### src/rtl/m6809_reset_pkg.sv
`default_nettype none
// ============================================================================
// Module      : m6809_reset_pkg
// Description : Shared types and constants for the 6809 SOC reset sequencer:
//               sequencer state encoding, reset-cause bit positions and a
//               one-hot helper for building cause masks.
// Revision    : 1.0 - initial release
// ============================================================================
package m6809_reset_pkg;

    // Sequencer states: hold everything, staggered release, normal operation
    typedef enum logic [1:0] {
        ASSERT  = 2'd0,
        RELEASE = 2'd1,
        RUN     = 2'd2
    } state_t;

    localparam int CAUSE_W   = 4;
    localparam int CAUSE_POR = 0;
    localparam int CAUSE_EXT = 1;
    localparam int CAUSE_SW  = 2;
    localparam int CAUSE_WDT = 3;

    // One-hot mask for a cause bit position
    function automatic logic [CAUSE_W-1:0] cause_bit(input int idx);
        logic [CAUSE_W-1:0] m;
        m      = '0;
        m[idx] = 1'b1;
        return m;
    endfunction

endpackage : m6809_reset_pkg
`default_nettype wire

### src/rtl/m6809_sync_debounce.sv
`default_nettype none
// ============================================================================
// Module      : m6809_sync_debounce
// Description : Two-flop synchroniser followed by a debouncer for the
//               active-low external reset button. The debounced level only
//               changes after DEBOUNCE_CYCLES consecutive identical
//               synchronised samples that differ from the current level.
// Revision    : 1.0 - initial release
// ============================================================================
module m6809_sync_debounce #(
    parameter int DEBOUNCE_CYCLES = 8
) (
    input  logic clk,
    input  logic rst,
    input  logic i_ext_b,
    output logic o_level_b
);
    localparam int CNT_W = $clog2(DEBOUNCE_CYCLES) + 1;

    logic [1:0]       sync_q, sync_d;
    logic             level_q, level_d;
    logic [CNT_W-1:0] cnt_q, cnt_d;

    // Shift the raw input through the synchroniser; count consecutive
    // synchronised samples that disagree with the accepted level
    always_comb begin
        sync_d  = {sync_q[0], i_ext_b};
        level_d = level_q;
        cnt_d   = '0;
        if (sync_q[1] != level_q) begin
            if (cnt_q == CNT_W'(DEBOUNCE_CYCLES - 1)) begin
                level_d = sync_q[1];
            end else begin
                cnt_d = cnt_q + 1'b1;
            end
        end
    end

    // Idle state is "button released" so reset does not look like a press
    always_ff @(posedge clk) begin
        if (rst) begin
            sync_q  <= 2'b11;
            level_q <= 1'b1;
            cnt_q   <= '0;
        end else begin
            sync_q  <= sync_d;
            level_q <= level_d;
            cnt_q   <= cnt_d;
        end
    end

    assign o_level_b = level_q;

endmodule : m6809_sync_debounce
`default_nettype wire

### src/rtl/m6809_reset_seq.sv
`default_nettype none
// ============================================================================
// Module      : m6809_reset_seq
// Description : Reset sequencer for the 6809 SOC. Merges power-on, external
//               button, software and (optional) watchdog reset sources,
//               stretches the reset, releases NUM_DOMAINS active-low resets
//               in staggered order and keeps a sticky reset-cause register.
//               Build option: define M6809_WDT_EN to include the watchdog.
// Revision    : 1.0 - initial release
// ============================================================================
module m6809_reset_seq
    import m6809_reset_pkg::*;
#(
    parameter int NUM_DOMAINS     = 3,
    parameter int STRETCH_CYCLES  = 16,
    parameter int STAGGER_CYCLES  = 4,
    parameter int DEBOUNCE_CYCLES = 8,
    parameter int WDT_CYCLES      = 1024
) (
    input  logic                   clk,
    input  logic                   reset,
    input  logic                   ext_reset_b,
    input  logic                   sw_reset_req,
    input  logic                   wdt_enable,
    input  logic                   wdt_kick,
    input  logic                   cause_clr,
    output logic [NUM_DOMAINS-1:0] reset_b_out,
    output logic                   seq_busy,
    output logic [CAUSE_W-1:0]     reset_cause
);
    localparam int CNT_MAX = (STRETCH_CYCLES > STAGGER_CYCLES) ? STRETCH_CYCLES : STAGGER_CYCLES;
    localparam int CNT_W   = $clog2(CNT_MAX) + 1;
    localparam int IDX_W   = $clog2(NUM_DOMAINS) + 1;

    state_t                 state_q, state_d;
    logic [CNT_W-1:0]       cnt_q, cnt_d;
    logic [IDX_W-1:0]       idx_q, idx_d;
    logic [NUM_DOMAINS-1:0] reset_b_q, reset_b_d;
    logic                   busy_q, busy_d;
    logic [CAUSE_W-1:0]     cause_q, cause_d;

    logic w_ext_level_b;
    logic w_ext_low;
    logic w_wdt_fire;
    logic w_req;

    m6809_sync_debounce #(
        .DEBOUNCE_CYCLES (DEBOUNCE_CYCLES)
    ) u_sync_debounce (
        .clk       (clk),
        .rst       (reset),
        .i_ext_b   (ext_reset_b),
        .o_level_b (w_ext_level_b)
    );

    assign w_ext_low = ~w_ext_level_b;

`ifdef M6809_WDT_EN
    localparam int WDT_W = $clog2(WDT_CYCLES) + 1;

    logic [WDT_W-1:0] wdt_cnt_q, wdt_cnt_d;

    // Watchdog counts enabled RUN cycles; a kick or leaving RUN restarts it
    always_comb begin
        wdt_cnt_d  = '0;
        w_wdt_fire = 1'b0;
        if (state_q == RUN && !wdt_kick) begin
            if (wdt_enable) begin
                if (wdt_cnt_q == WDT_W'(WDT_CYCLES - 1)) begin
                    w_wdt_fire = 1'b1;
                end else begin
                    wdt_cnt_d = wdt_cnt_q + 1'b1;
                end
            end else begin
                wdt_cnt_d = wdt_cnt_q;
            end
        end
    end

    // Watchdog counter register
    always_ff @(posedge clk) begin
        if (reset) begin
            wdt_cnt_q <= '0;
        end else begin
            wdt_cnt_q <= wdt_cnt_d;
        end
    end
`else
    logic w_unused_wdt;

    assign w_wdt_fire   = 1'b0;
    assign w_unused_wdt = ^{wdt_enable, wdt_kick, WDT_CYCLES};
`endif

    assign w_req = w_ext_low | sw_reset_req | w_wdt_fire;

    // Sequencer next state: any request restarts the stretch from zero
    always_comb begin
        state_d   = state_q;
        cnt_d     = cnt_q;
        idx_d     = idx_q;
        reset_b_d = reset_b_q;
        if (w_req) begin
            state_d   = ASSERT;
            cnt_d     = '0;
            idx_d     = '0;
            reset_b_d = '0;
        end else begin
            case (state_q)
                ASSERT: begin
                    reset_b_d = '0;
                    if (cnt_q == CNT_W'(STRETCH_CYCLES - 1)) begin
                        cnt_d        = '0;
                        idx_d        = '0;
                        reset_b_d[0] = 1'b1;
                        state_d      = (NUM_DOMAINS == 1) ? RUN : RELEASE;
                    end else begin
                        cnt_d = cnt_q + 1'b1;
                    end
                end
                RELEASE: begin
                    if (cnt_q == CNT_W'(STAGGER_CYCLES - 1)) begin
                        cnt_d = '0;
                        idx_d = idx_q + 1'b1;
                        for (int k = 0; k < NUM_DOMAINS; k++) begin
                            if (IDX_W'(k) == idx_d) begin
                                reset_b_d[k] = 1'b1;
                            end
                        end
                        if (idx_d == IDX_W'(NUM_DOMAINS - 1)) begin
                            state_d = RUN;
                        end
                    end else begin
                        cnt_d = cnt_q + 1'b1;
                    end
                end
                RUN: begin
                    cnt_d     = '0;
                    reset_b_d = '1;
                end
                default: begin
                    state_d   = ASSERT;
                    cnt_d     = '0;
                    idx_d     = '0;
                    reset_b_d = '0;
                end
            endcase
        end
        busy_d = ~&reset_b_d;
    end

    // Sticky cause: a source accepted this cycle overrides a same-cycle clear
    always_comb begin
        cause_d = cause_clr ? '0 : cause_q;
        if (w_ext_low) begin
            cause_d = cause_d | cause_bit(CAUSE_EXT);
        end
        if (sw_reset_req) begin
            cause_d = cause_d | cause_bit(CAUSE_SW);
        end
        if (w_wdt_fire) begin
            cause_d = cause_d | cause_bit(CAUSE_WDT);
        end
    end

    // Sequencer, output and cause registers
    always_ff @(posedge clk) begin
        if (reset) begin
            state_q   <= ASSERT;
            cnt_q     <= '0;
            idx_q     <= '0;
            reset_b_q <= '0;
            busy_q    <= 1'b1;
            cause_q   <= cause_bit(CAUSE_POR);
        end else begin
            state_q   <= state_d;
            cnt_q     <= cnt_d;
            idx_q     <= idx_d;
            reset_b_q <= reset_b_d;
            busy_q    <= busy_d;
            cause_q   <= cause_d;
        end
    end

    assign reset_b_out = reset_b_q;
    assign seq_busy    = busy_q;
    assign reset_cause = cause_q;

endmodule : m6809_reset_seq
`default_nettype wire

### config.mk
export PLATFORM = ihp-sg13g2
export DESIGN_NAME = m6809_reset_seq
export DESIGN_NICKNAME = d
export VERILOG_FILES = /design/src/rtl/m6809_reset_pkg.sv /design/src/rtl/m6809_sync_debounce.sv /design/src/rtl/m6809_reset_seq.sv
export SDC_FILE = /design/constraint.sdc
export NUM_CORES = 1
export LEC_CHECK = 0
export ABC_AREA = 1
export BUFFER_PORTS_ARGS = -buffer_cell sg13g2_buf_2
export CAP_MARGIN = 40
export CORE_MARGIN = 22
export CORE_UTILIZATION = 40
export CTS_CLUSTER_DIAMETER = 120
export DETAILED_ROUTE_END_ITERATION = 8
export GPL_TIMING_DRIVEN = 0
export PLACE_DENSITY_LB_ADDON = 0.2
export SKIP_LAST_GASP = 1
export SYNTH_ARGS = -nofsm -noshare
export SYNTH_HDL_FRONTEND = slang
export SYNTH_HIERARCHICAL = 1
export SYNTH_SLANG_ARGS = --single-unit
### constraint.sdc
create_clock -name clk -period 1.1 [get_ports clk]
set_input_delay 0.22 -clock clk [delete_from_list [all_inputs] [get_ports clk]]
set_output_delay 0.22 -clock clk [all_outputs]
set_load 0.05 [all_outputs]
==> results of run 1 <==
synth_stat cells, types with 2 or more instances:
library cell,instances
dfrbpq_1,24
nor2_1,22
inv_1,14
a21oi_1,13
nand2_1,11
nor3_1,8
nand2_2,7
nand3_1,5
o21ai_1,5
nand2b_1,3
nor2b_1,3
inv_4,2
nor2_2,2
nor2b_2,2
nor3_2,2
tiehi,2
path summary, 6_finish.rpt:
path | from | to | slack (ns) | cells after the start
max reg2reg | cnt_q[3] | seq_busy | 0.11 | 7
min reg2reg | u_sync_debounce/sync_q[0] | u_sync_debounce/sync_q[1] | 0.28 | 1
min | ext_reset_b | u_sync_debounce/sync_q[0] | 0.19 | 2
max | cnt_q[3] | seq_busy | 0.11 | 7
cells by family (layout without fill, tap and decap cells):
logic type / count (synthesis) / count (layout) / share of synthesized area (%)
AND/OR/NAND/NOR: 66 / 66 / 27.8
flip-flops: 24 / 24 / 56.1
AO/OA/AOI/OAI: 20 / 20 / 9.08
buffers and inverters: 18 / 36 / 5.36
other: 3 / 25 / 1.04
XOR/XNOR: 1 / 1 / 0.692
flip-flops by register name, summed over array words and instances, names as in the netlist:
| name | count |
|---|---|
| u_sync_debounce/o_level_b | 1 |
| reset_cause | 3 |
| idx_q | 3 |
| seq_busy | 1 |
| u_sync_debounce/sync_q | 2 |
| state_q | 2 |
| reset_b_out | 3 |
| u_sync_debounce/cnt_q | 4 |
| cnt_q | 5 |
area by class of cell:
class | instances | share of cell area [%]
buffer | 1 | 0.297
clock buffer | 5 | 2.97
inverter | 17 | 4.31
multi-input combinational | 87 | 32.2
sequential | 24 | 48.1
tie | 25 | 7.42
timing repair buffer | 13 | 4.68
routing by layer:
layer / wire length [microns] / track usage (%)
Metal5: 0 / 0
Metal4: 15 / 0
Metal3: 1450 / 5.78
Metal2: 1650 / 8.84
where the power goes:
group	total, mW	internal (mW)	switching (mW)
Clock	0.342	0.167	0.174
Combinational	0.0494	0.0129	0.0365
Sequential	1.18	1.17	0.00465
worst register-to-register path, stage delays in order, from the launching register on:
cell and delay [ns]:
dfrbpq_1 0.19, nor2_1 0.15, nand2_1 0.09, nor2_1 0.10, nand3_1 0.11, a21oi_1 0.09
nor2b_1 0.11, nand2_1 0.05
stage by stage:
stage	hold WS [ns]	power, mW	setup slack (ns)	area, sq um
floorplan	0.253	1.22	0.210	2260
global placement	0.264	1.24	0.0677	2360
detailed placement	0.270	1.24	0.0442	2360
CTS	0.183	1.58	0.0967	2430
global route	0.183	1.62	0.000626	2440
finish	0.186	1.57	0.106	2440
==> impl_metrics.env, run 1 <==
export IMPL_powerDensity_mw_per_mm2=641
export IMPL_ys_ff_latch=24
export IMPL_finalMaxSlewViolations=0
export IMPL_htree_levels=2
export IMPL_cap_violations=0
export IMPL_routabilityCongestion=0.497
export IMPL_drt_first_pass_iters=4
export IMPL_tns_ns=0
export IMPL_critical_path_top_delay_family="simple AND/OR/NAND/NOR gates"
export IMPL_multi_input_area_sq_um=787
export IMPL_drv_fanout=0
export IMPL_clockBufferDepth=2
export IMPL_core_sq_mm=0.00490
export IMPL_grtUsageTotal_pct=3.56
export IMPL_num_rows=18
export IMPL_clock_skew_ns=0.00359
export IMPL_cts_made_buffers=5
export IMPL_start_util_pct=42.8
export IMPL_worst_path_max_delay_cell="dfrbpq_1"
export IMPL_clk_pin_slew_ns=0.04
export IMPL_finalWirelength_microns=3110
export IMPL_clock_sinks=24
export IMPL_fmax_mhz=1010
export IMPL_cts_resized=0
export IMPL_syn_mean_instance_area_sq_um=15.9
export IMPL_yosysTopAreaCell="dfrbpq_1"
export IMPL_final_cell_mix="24 x dfrbpq_1, 24 x tiehi, 22 x nor2_1, 14 x inv_1, 13 x a21oi_1"
export IMPL_cpPeakStageDelay_ns=0.19
export IMPL_regArea_sq_mm=0.00118
export IMPL_synth_cell_type_count=23
export IMPL_place_hpwl_microns=2460
export IMPL_fillers=287
export IMPL_post_route_drc_count=0
export IMPL_crit_buf_inv=0
export IMPL_fp_dieArea_sq_mm=0.0136
export IMPL_ctsHoldBuffers=0
export IMPL_synth_seq_area_share_pct=56.1
export IMPL_grt_setup_unrepaired="no"
export IMPL_grt_max_degree=8
export IMPL_cts_tree="built"
export IMPL_synth_top_area_share_pct=56.1
export IMPL_syn_area_sq_mm=0.00210
export IMPL_peakVddDrop_v=0.00408
export IMPL_critPathMaxFanout=3
export IMPL_dp_cells=165
export IMPL_synthFlopType="dfrbpq_1"
export IMPL_setup_viol=0
export IMPL_post_cts_setup_buffers=0
export IMPL_p_leak_nw=162
export IMPL_grt_ovfl_total=0
export IMPL_tap_cells=0
export IMPL_syn_inst=132
export IMPL_pin_count=15
export IMPL_grt_pass1_wl_microns=5370
export IMPL_yosys_warnings=4
export IMPL_crit_path_cell_trace="nor2_1 > nand2_1 > nor2_1 > nand3_1 > a21oi_1 > nor2b_1 > nand2_1"
export IMPL_via_count=893
export IMPL_stdcell_count=172
export IMPL_first_global_vias=953
export IMPL_startpoint_type="register"
export IMPL_worstSkewPairLatency_ns=0.19
export IMPL_yosys_top_cells_area="dfrbpq_1 56%, nor2_1 7.6%, a21oi_1 5.6%"
export IMPL_nNetsFinal=181
export IMPL_end_kind="register"
export IMPL_synthToLayoutAreaGrowth_pct=16.5
export IMPL_final_util_pct=49.9
export IMPL_die_w_microns=116
export IMPL_drtIter0Drc=42
export IMPL_antenna_found_initial=0
export IMPL_ant_nets=0
export IMPL_arrival_ns=1.07
export IMPL_port_buffers=11
export IMPL_worst_slew_pin_slew_ns=0.195
export IMPL_fin_crit_sh_pct=90.3
export IMPL_wire_per_inst_microns=18.1
export IMPL_required_ns=1.18
export IMPL_clockRootBuffer="buf_4"
export IMPL_viasPerCell=5.19
export IMPL_drive_above_1_share_pct=19.8
export IMPL_hold_viol=0
export IMPL_slew_headroom_pct=92.2
export IMPL_period_minus_slack_ns=0.994
export IMPL_antennaDiodeCount=0
export IMPL_die_h_microns=116
export IMPL_hold_class="input pin to register"
export IMPL_status="complete, no violations"
export IMPL_criticalPathCategory="register to register"
Note: power is estimated with default switching activity, not from simulation.
==> run 2, diff against run 1 <==
MAX_ROUTING_LAYER = Metal4   (was not set)
==> run 2 against run 1 <==
Clock-buffer cell count unchanged. Maximum frequency about the same. Non-clock buffer count unchanged. Final area unchanged. Clock power about the same. First-iteration DRC count decreased by 12%. Routed wire length increased by 0.23%.
==> impl_metrics.env, run 2 (synthesized netlist as in run 1, its figures left out) <==
export IMPL_fmax_mhz=1010
export IMPL_tap_cells=0
export IMPL_pin_count=15
export IMPL_die_w_microns=116
export IMPL_cts_made_buffers=5
export IMPL_first_global_vias=961
export IMPL_slew_headroom_pct=92.2
export IMPL_use_metal3_pct=5.78
export IMPL_period_minus_slack_ns=0.994
export IMPL_worstSkewPairLatency_ns=0.19
export IMPL_clock_sinks=24
export IMPL_num_rows=18
export IMPL_synthToLayoutAreaGrowth_pct=16.5
export IMPL_via_count=899
export IMPL_dp_cells=165
export IMPL_clockBufferDepth=2
export IMPL_top_register="cnt_q"
export IMPL_finalWirelength_microns=3120
export IMPL_htree_levels=2
export IMPL_antenna_found_initial=0
export IMPL_grtUsagemetal2_pct=8.84
export IMPL_drive_above_1_share_pct=19.8
export IMPL_grt_busiest_layer="Metal2"
export IMPL_grt_ovfl_total=0
export IMPL_die_h_microns=116
export IMPL_grt_pass1_wl_microns=5370
export IMPL_status="complete, no violations"
export IMPL_drv_fanout=0
export IMPL_grtUsageTotal_pct=4.96
export IMPL_cts_tree="built"
export IMPL_clockRootBuffer="buf_4"
export IMPL_final_cell_mix="24 x dfrbpq_1, 24 x tiehi, 22 x nor2_1, 14 x inv_1, 13 x a21oi_1"
export IMPL_required_ns=1.18
export IMPL_ctsHoldBuffers=0
export IMPL_viasPerCell=5.23
export IMPL_critPathMaxFanout=3
export IMPL_cap_violations=0
export IMPL_drt_first_pass_iters=4
export IMPL_end_kind="register"
export IMPL_ant_nets=0
export IMPL_finalMaxSlewViolations=0
export IMPL_drtIter0Drc=37
export IMPL_port_buffers=11
export IMPL_crit_buf_inv=0
export IMPL_clock_skew_ns=0.00549
export IMPL_worst_slew_pin_slew_ns=0.195
export IMPL_hold_viol=0
export IMPL_core_sq_mm=0.00490
export IMPL_routabilityCongestion=0.616
export IMPL_grt_setup_unrepaired="no"
export IMPL_place_hpwl_microns=2460
export IMPL_setup_viol=0
export IMPL_fillers=287
export IMPL_tns_ns=0
export IMPL_wire_per_inst_microns=18.1
export IMPL_peakVddDrop_v=0.00408
export IMPL_powerDensity_mw_per_mm2=642
export IMPL_hold_class="input pin to register"
export IMPL_fp_dieArea_sq_mm=0.0136
export IMPL_start_util_pct=42.8
export IMPL_nNetsFinal=181
export IMPL_cts_resized=0
export IMPL_p_leak_nw=162
export IMPL_startpoint_type="register"
export IMPL_arrival_ns=1.08
export IMPL_critical_path_top_delay_family="simple AND/OR/NAND/NOR gates"
export IMPL_criticalPathCategory="register to register"
export IMPL_top_regs="cnt_q x5, u_sync_debounce/cnt_q x4"
export IMPL_fin_crit_sh_pct=90.3
export IMPL_stdcell_count=172
export IMPL_cpPeakStageDelay_ns=0.19
export IMPL_crit_path_cell_trace="nor2_1 > nand2_1 > nor2_1 > nand3_1 > a21oi_1 > nor2b_1 > nand2_1"
export IMPL_largest_reg_flops=5
export IMPL_post_route_drc_count=0
export IMPL_metal4_usage_pct=0
export IMPL_clk_pin_slew_ns=0.05
export IMPL_antennaDiodeCount=0
export IMPL_grt_max_degree=8
export IMPL_worst_path_max_delay_cell="dfrbpq_1"
==> run 2: area by class of cell <==
class                           count  area [sq um]  area share (%)
Sequential cell                    24          1180            48.1
Tie cell                           25           181            7.42
Clock buffer                        5          72.6            2.97
Multi-Input combinational cell     87           787            32.2
Inverter                           17           105            4.31
Buffer                              1          7.26           0.297
Timing Repair Buffer               13           114            4.68
==> run 2: path summary, 6_finish.rpt <==
check | startpoint | to | slack [ns] | cells after the start
max | cnt_q[3] | seq_busy | 0.11 | 7
min | ext_reset_b | u_sync_debounce/sync_q[0] | 0.19 | 2
max reg2reg | cnt_q[3] | seq_busy | 0.11 | 7
min reg2reg | u_sync_debounce/sync_q[0] | u_sync_debounce/sync_q[1] | 0.28 | 1
==> run 2: repair_timing <==
item,in CTS,in global routing
setup buffers,0,2
endpoints found under the setup margin,0,1
hold endpoints to repair,0,0
==> run 2: per-stage QoR <==
stage / power (mW) / utilization [%] / hold WS, ns / setup slack [ns] / cell area [sq um]
2_1_floorplan: 1.22 / - / 0.253 / 0.210 / 2260
3_3_place_gp: 1.24 / 48.1 / 0.264 / 0.0677 / 2360
3_5_place_dp: 1.24 / 48.1 / 0.270 / 0.0442 / 2360
4_1_cts: 1.58 / 49.6 / 0.183 / 0.0967 / 2430
5_1_grt: 1.62 / 49.9 / 0.183 / 0.000630 / 2440
6_report: 1.57 / 49.9 / 0.186 / 0.106 / 2440
==> run 2: per-layer routing <==
layer	part of all wire [%]	routed length, microns
Metal2	52	1630
Metal4	0.80	25
Metal3	47	1460
Metal5	0	0
==> run 2: power by group <==
group | internal (mW) | switching (mW) | total (mW)
logic | 0.0129 | 0.0366 | 0.0494
registers | 1.17 | 0.00465 | 1.18
clock network | 0.167 | 0.177 | 0.345
total | 1.35 | 0.218 | 1.57
==> run 3, diff against run 2 <==
==> constraint.sdc (replaced) <==
create_clock -name clk -period 1.1 [get_ports clk]
set_input_delay 0 -clock clk [delete_from_list [all_inputs] [get_ports clk]]
set_output_delay 0 -clock clk [all_outputs]
set_load 0.05 [all_outputs]
==> run 3 against run 2 <==
Combinational power increased by 8.9%. Core utilization increased by 0.67 points. Critical path depth unchanged. Final cell count increased by 1.2%. Global-route usage about the same. Maximum frequency about the same. Flip-flop and latch count unchanged. Critical endpoint unchanged.
==> impl_metrics.env, run 3 (synthesized netlist as in run 1, its figures left out) <==
export IMPL_status="complete, no violations"
export IMPL_cts_tree="built"
export IMPL_critical_path_top_delay_family="simple AND/OR/NAND/NOR gates"
export IMPL_grt_pass1_wl_microns=5430
export IMPL_nNetsFinal=183
export IMPL_grt_setup_unrepaired="no"
export IMPL_routabilityCongestion=0.616
export IMPL_tap_cells=0
export IMPL_post_route_drc_count=0
export IMPL_clock_skew_ns=0.00549
export IMPL_start_util_pct=42.8
export IMPL_fin_area_sq_mm=0.00248
export IMPL_cpPeakStageDelay_ns=0.19
export IMPL_arrival_ns=1.08
export IMPL_cts_resized=0
export IMPL_powerDensity_mw_per_mm2=636
export IMPL_startpoint_type="register"
export IMPL_slew_headroom_pct=92.2
export IMPL_cts_made_buffers=5
export IMPL_largest_reg_flops=5
export IMPL_drive_above_1_share_pct=19.5
export IMPL_place_hpwl_microns=2460
export IMPL_clock_sinks=24
export IMPL_p_leak_nw=160
export IMPL_critPathMaxFanout=3
export IMPL_hold_class="input pin to register"
export IMPL_die_h_microns=116
export IMPL_drv_fanout=0
export IMPL_top_regs="cnt_q x5, u_sync_debounce/cnt_q x4"
export IMPL_core_sq_mm=0.00490
export IMPL_criticalPathCategory="register to register"
export IMPL_first_global_vias=969
export IMPL_required_ns=1.18
export IMPL_rr_endpoint="seq_busy"
export IMPL_hold_viol=0
export IMPL_place_area_sq_mm=0.00236
export IMPL_reg2reg_depth=7
export IMPL_clk_pin_slew_ns=0.05
export IMPL_peakVddDrop_v=0.00399
export IMPL_min_delay_start="sw_reset_req"
export IMPL_fin_crit_sh_pct=90.3
export IMPL_crit_path_cell_trace="nor2_1 > nand2_1 > nor2_1 > nand3_1 > a21oi_1 > nor2b_1 > nand2_1"
export IMPL_ant_nets=0
export IMPL_final_util_pct=50.6
export IMPL_drt_first_pass_iters=4
export IMPL_reg2reg_setup_slack_ns=0.11
export IMPL_setup_viol=0
export IMPL_top_register="cnt_q"
export IMPL_viasPerCell=5.21
export IMPL_antenna_found_initial=0
export IMPL_grtUsageTotal_pct=5.00
export IMPL_worstSkewPairLatency_ns=0.19
export IMPL_whs_path_depth=3
export IMPL_port_buffers=11
export IMPL_totalPowerFinal_mw=1.57
export IMPL_rr_startpoint="cnt_q[3]"
export IMPL_hold_path_end="reset_cause[2]"
export IMPL_grt_max_degree=8
export IMPL_clockBufferDepth=2
export IMPL_finalMaxSlewViolations=0
export IMPL_holdWs_ns=0.00818
export IMPL_finalWirelength_microns=3140
export IMPL_worst_slew_pin_slew_ns=0.195
export IMPL_fmax_mhz=1010
export IMPL_htree_levels=2
export IMPL_clockRootBuffer="buf_4"
export IMPL_pin_count=15
export IMPL_cap_violations=0
export IMPL_end_kind="register"
export IMPL_num_rows=18
export IMPL_period_minus_slack_ns=0.994
export IMPL_worst_path_max_delay_cell="dfrbpq_1"
export IMPL_metal2_length_microns=1660
export IMPL_antennaDiodeCount=0
export IMPL_final_cell_mix="24 x dfrbpq_1, 24 x tiehi, 22 x nor2_1, 14 x inv_1, 13 x a21oi_1"
export IMPL_crit_buf_inv=0
export IMPL_route_metal3_wl_microns=1460
export IMPL_wire_per_inst_microns=18.0
export IMPL_drtIter0Drc=37
export IMPL_tns_ns=0
export IMPL_via_count=907
export IMPL_grt_ovfl_total=0
export IMPL_fp_dieArea_sq_mm=0.0136
export IMPL_dr_wl_metal4_microns=25
export IMPL_synthToLayoutAreaGrowth_pct=18.1
export IMPL_die_w_microns=116
-- run 3: changes by cell type in the layout (fill, tap and decap cells not counted) --
cell           before  now
dlygate4sd3_1       0    2
-- run 3: worst register-to-register path, delay by kind of cell (launching register included) --
kind,cells,stage delay (ns)
compound gates,1,0.09
flops,1,0.19
simple gates,6,0.60
-- run 3: where the power goes --
part	switching [mW]	internal [mW]
Sequential	0.00465	1.17
Clock	0.177	0.167
Combinational	0.0372	0.0166
Total	0.219	1.36
-- run 3: routing by layer --
layer	share of wire (%)	up-vias	GRT usage [%]
Metal5	0	-	-
Metal4	0.80	0	0
Metal3	46	6	5.78
Metal2	53	404	8.97
Metal1	-	497	-
-- run 3: worst max-delay path by stage --
stage	startpoint	end	depth (start not counted)
after floorplan	state_q[0]	seq_busy	8
after global placement	state_q[0]	seq_busy	8
after detailed placement	state_q[0]	seq_busy	8
after CTS	state_q[0]	seq_busy	8
after global routing	cnt_q[0]	idx_q[2]	8
final	cnt_q[3]	seq_busy	7
-- run 3: metrics by stage --
step           setup slack [ns]  cells
3_5_place_dp              0.109    165
4_1_cts                  0.0967    172
5_1_grt                0.000630    174
6_report                  0.106    174
3_3_place_gp              0.102    165
2_1_floorplan             0.210    154
-- run 3: repair_timing --
item,CTS,global route
setup buffers,0,2
endpoints found under the setup margin,0,1
hold buffers,2,0
endpoints found under the hold margin,3,0
-- run 3: area by class of cell --
cell class / count / area (sq um)
Fill cell: 286 / 2420
Sequential cell: 24 / 1180
Multi-Input combinational cell: 87 / 787
Tie cell: 25 / 181
Timing Repair Buffer: 15 / 147
Inverter: 17 / 105
Clock buffer: 5 / 72.6
Buffer: 1 / 7.26
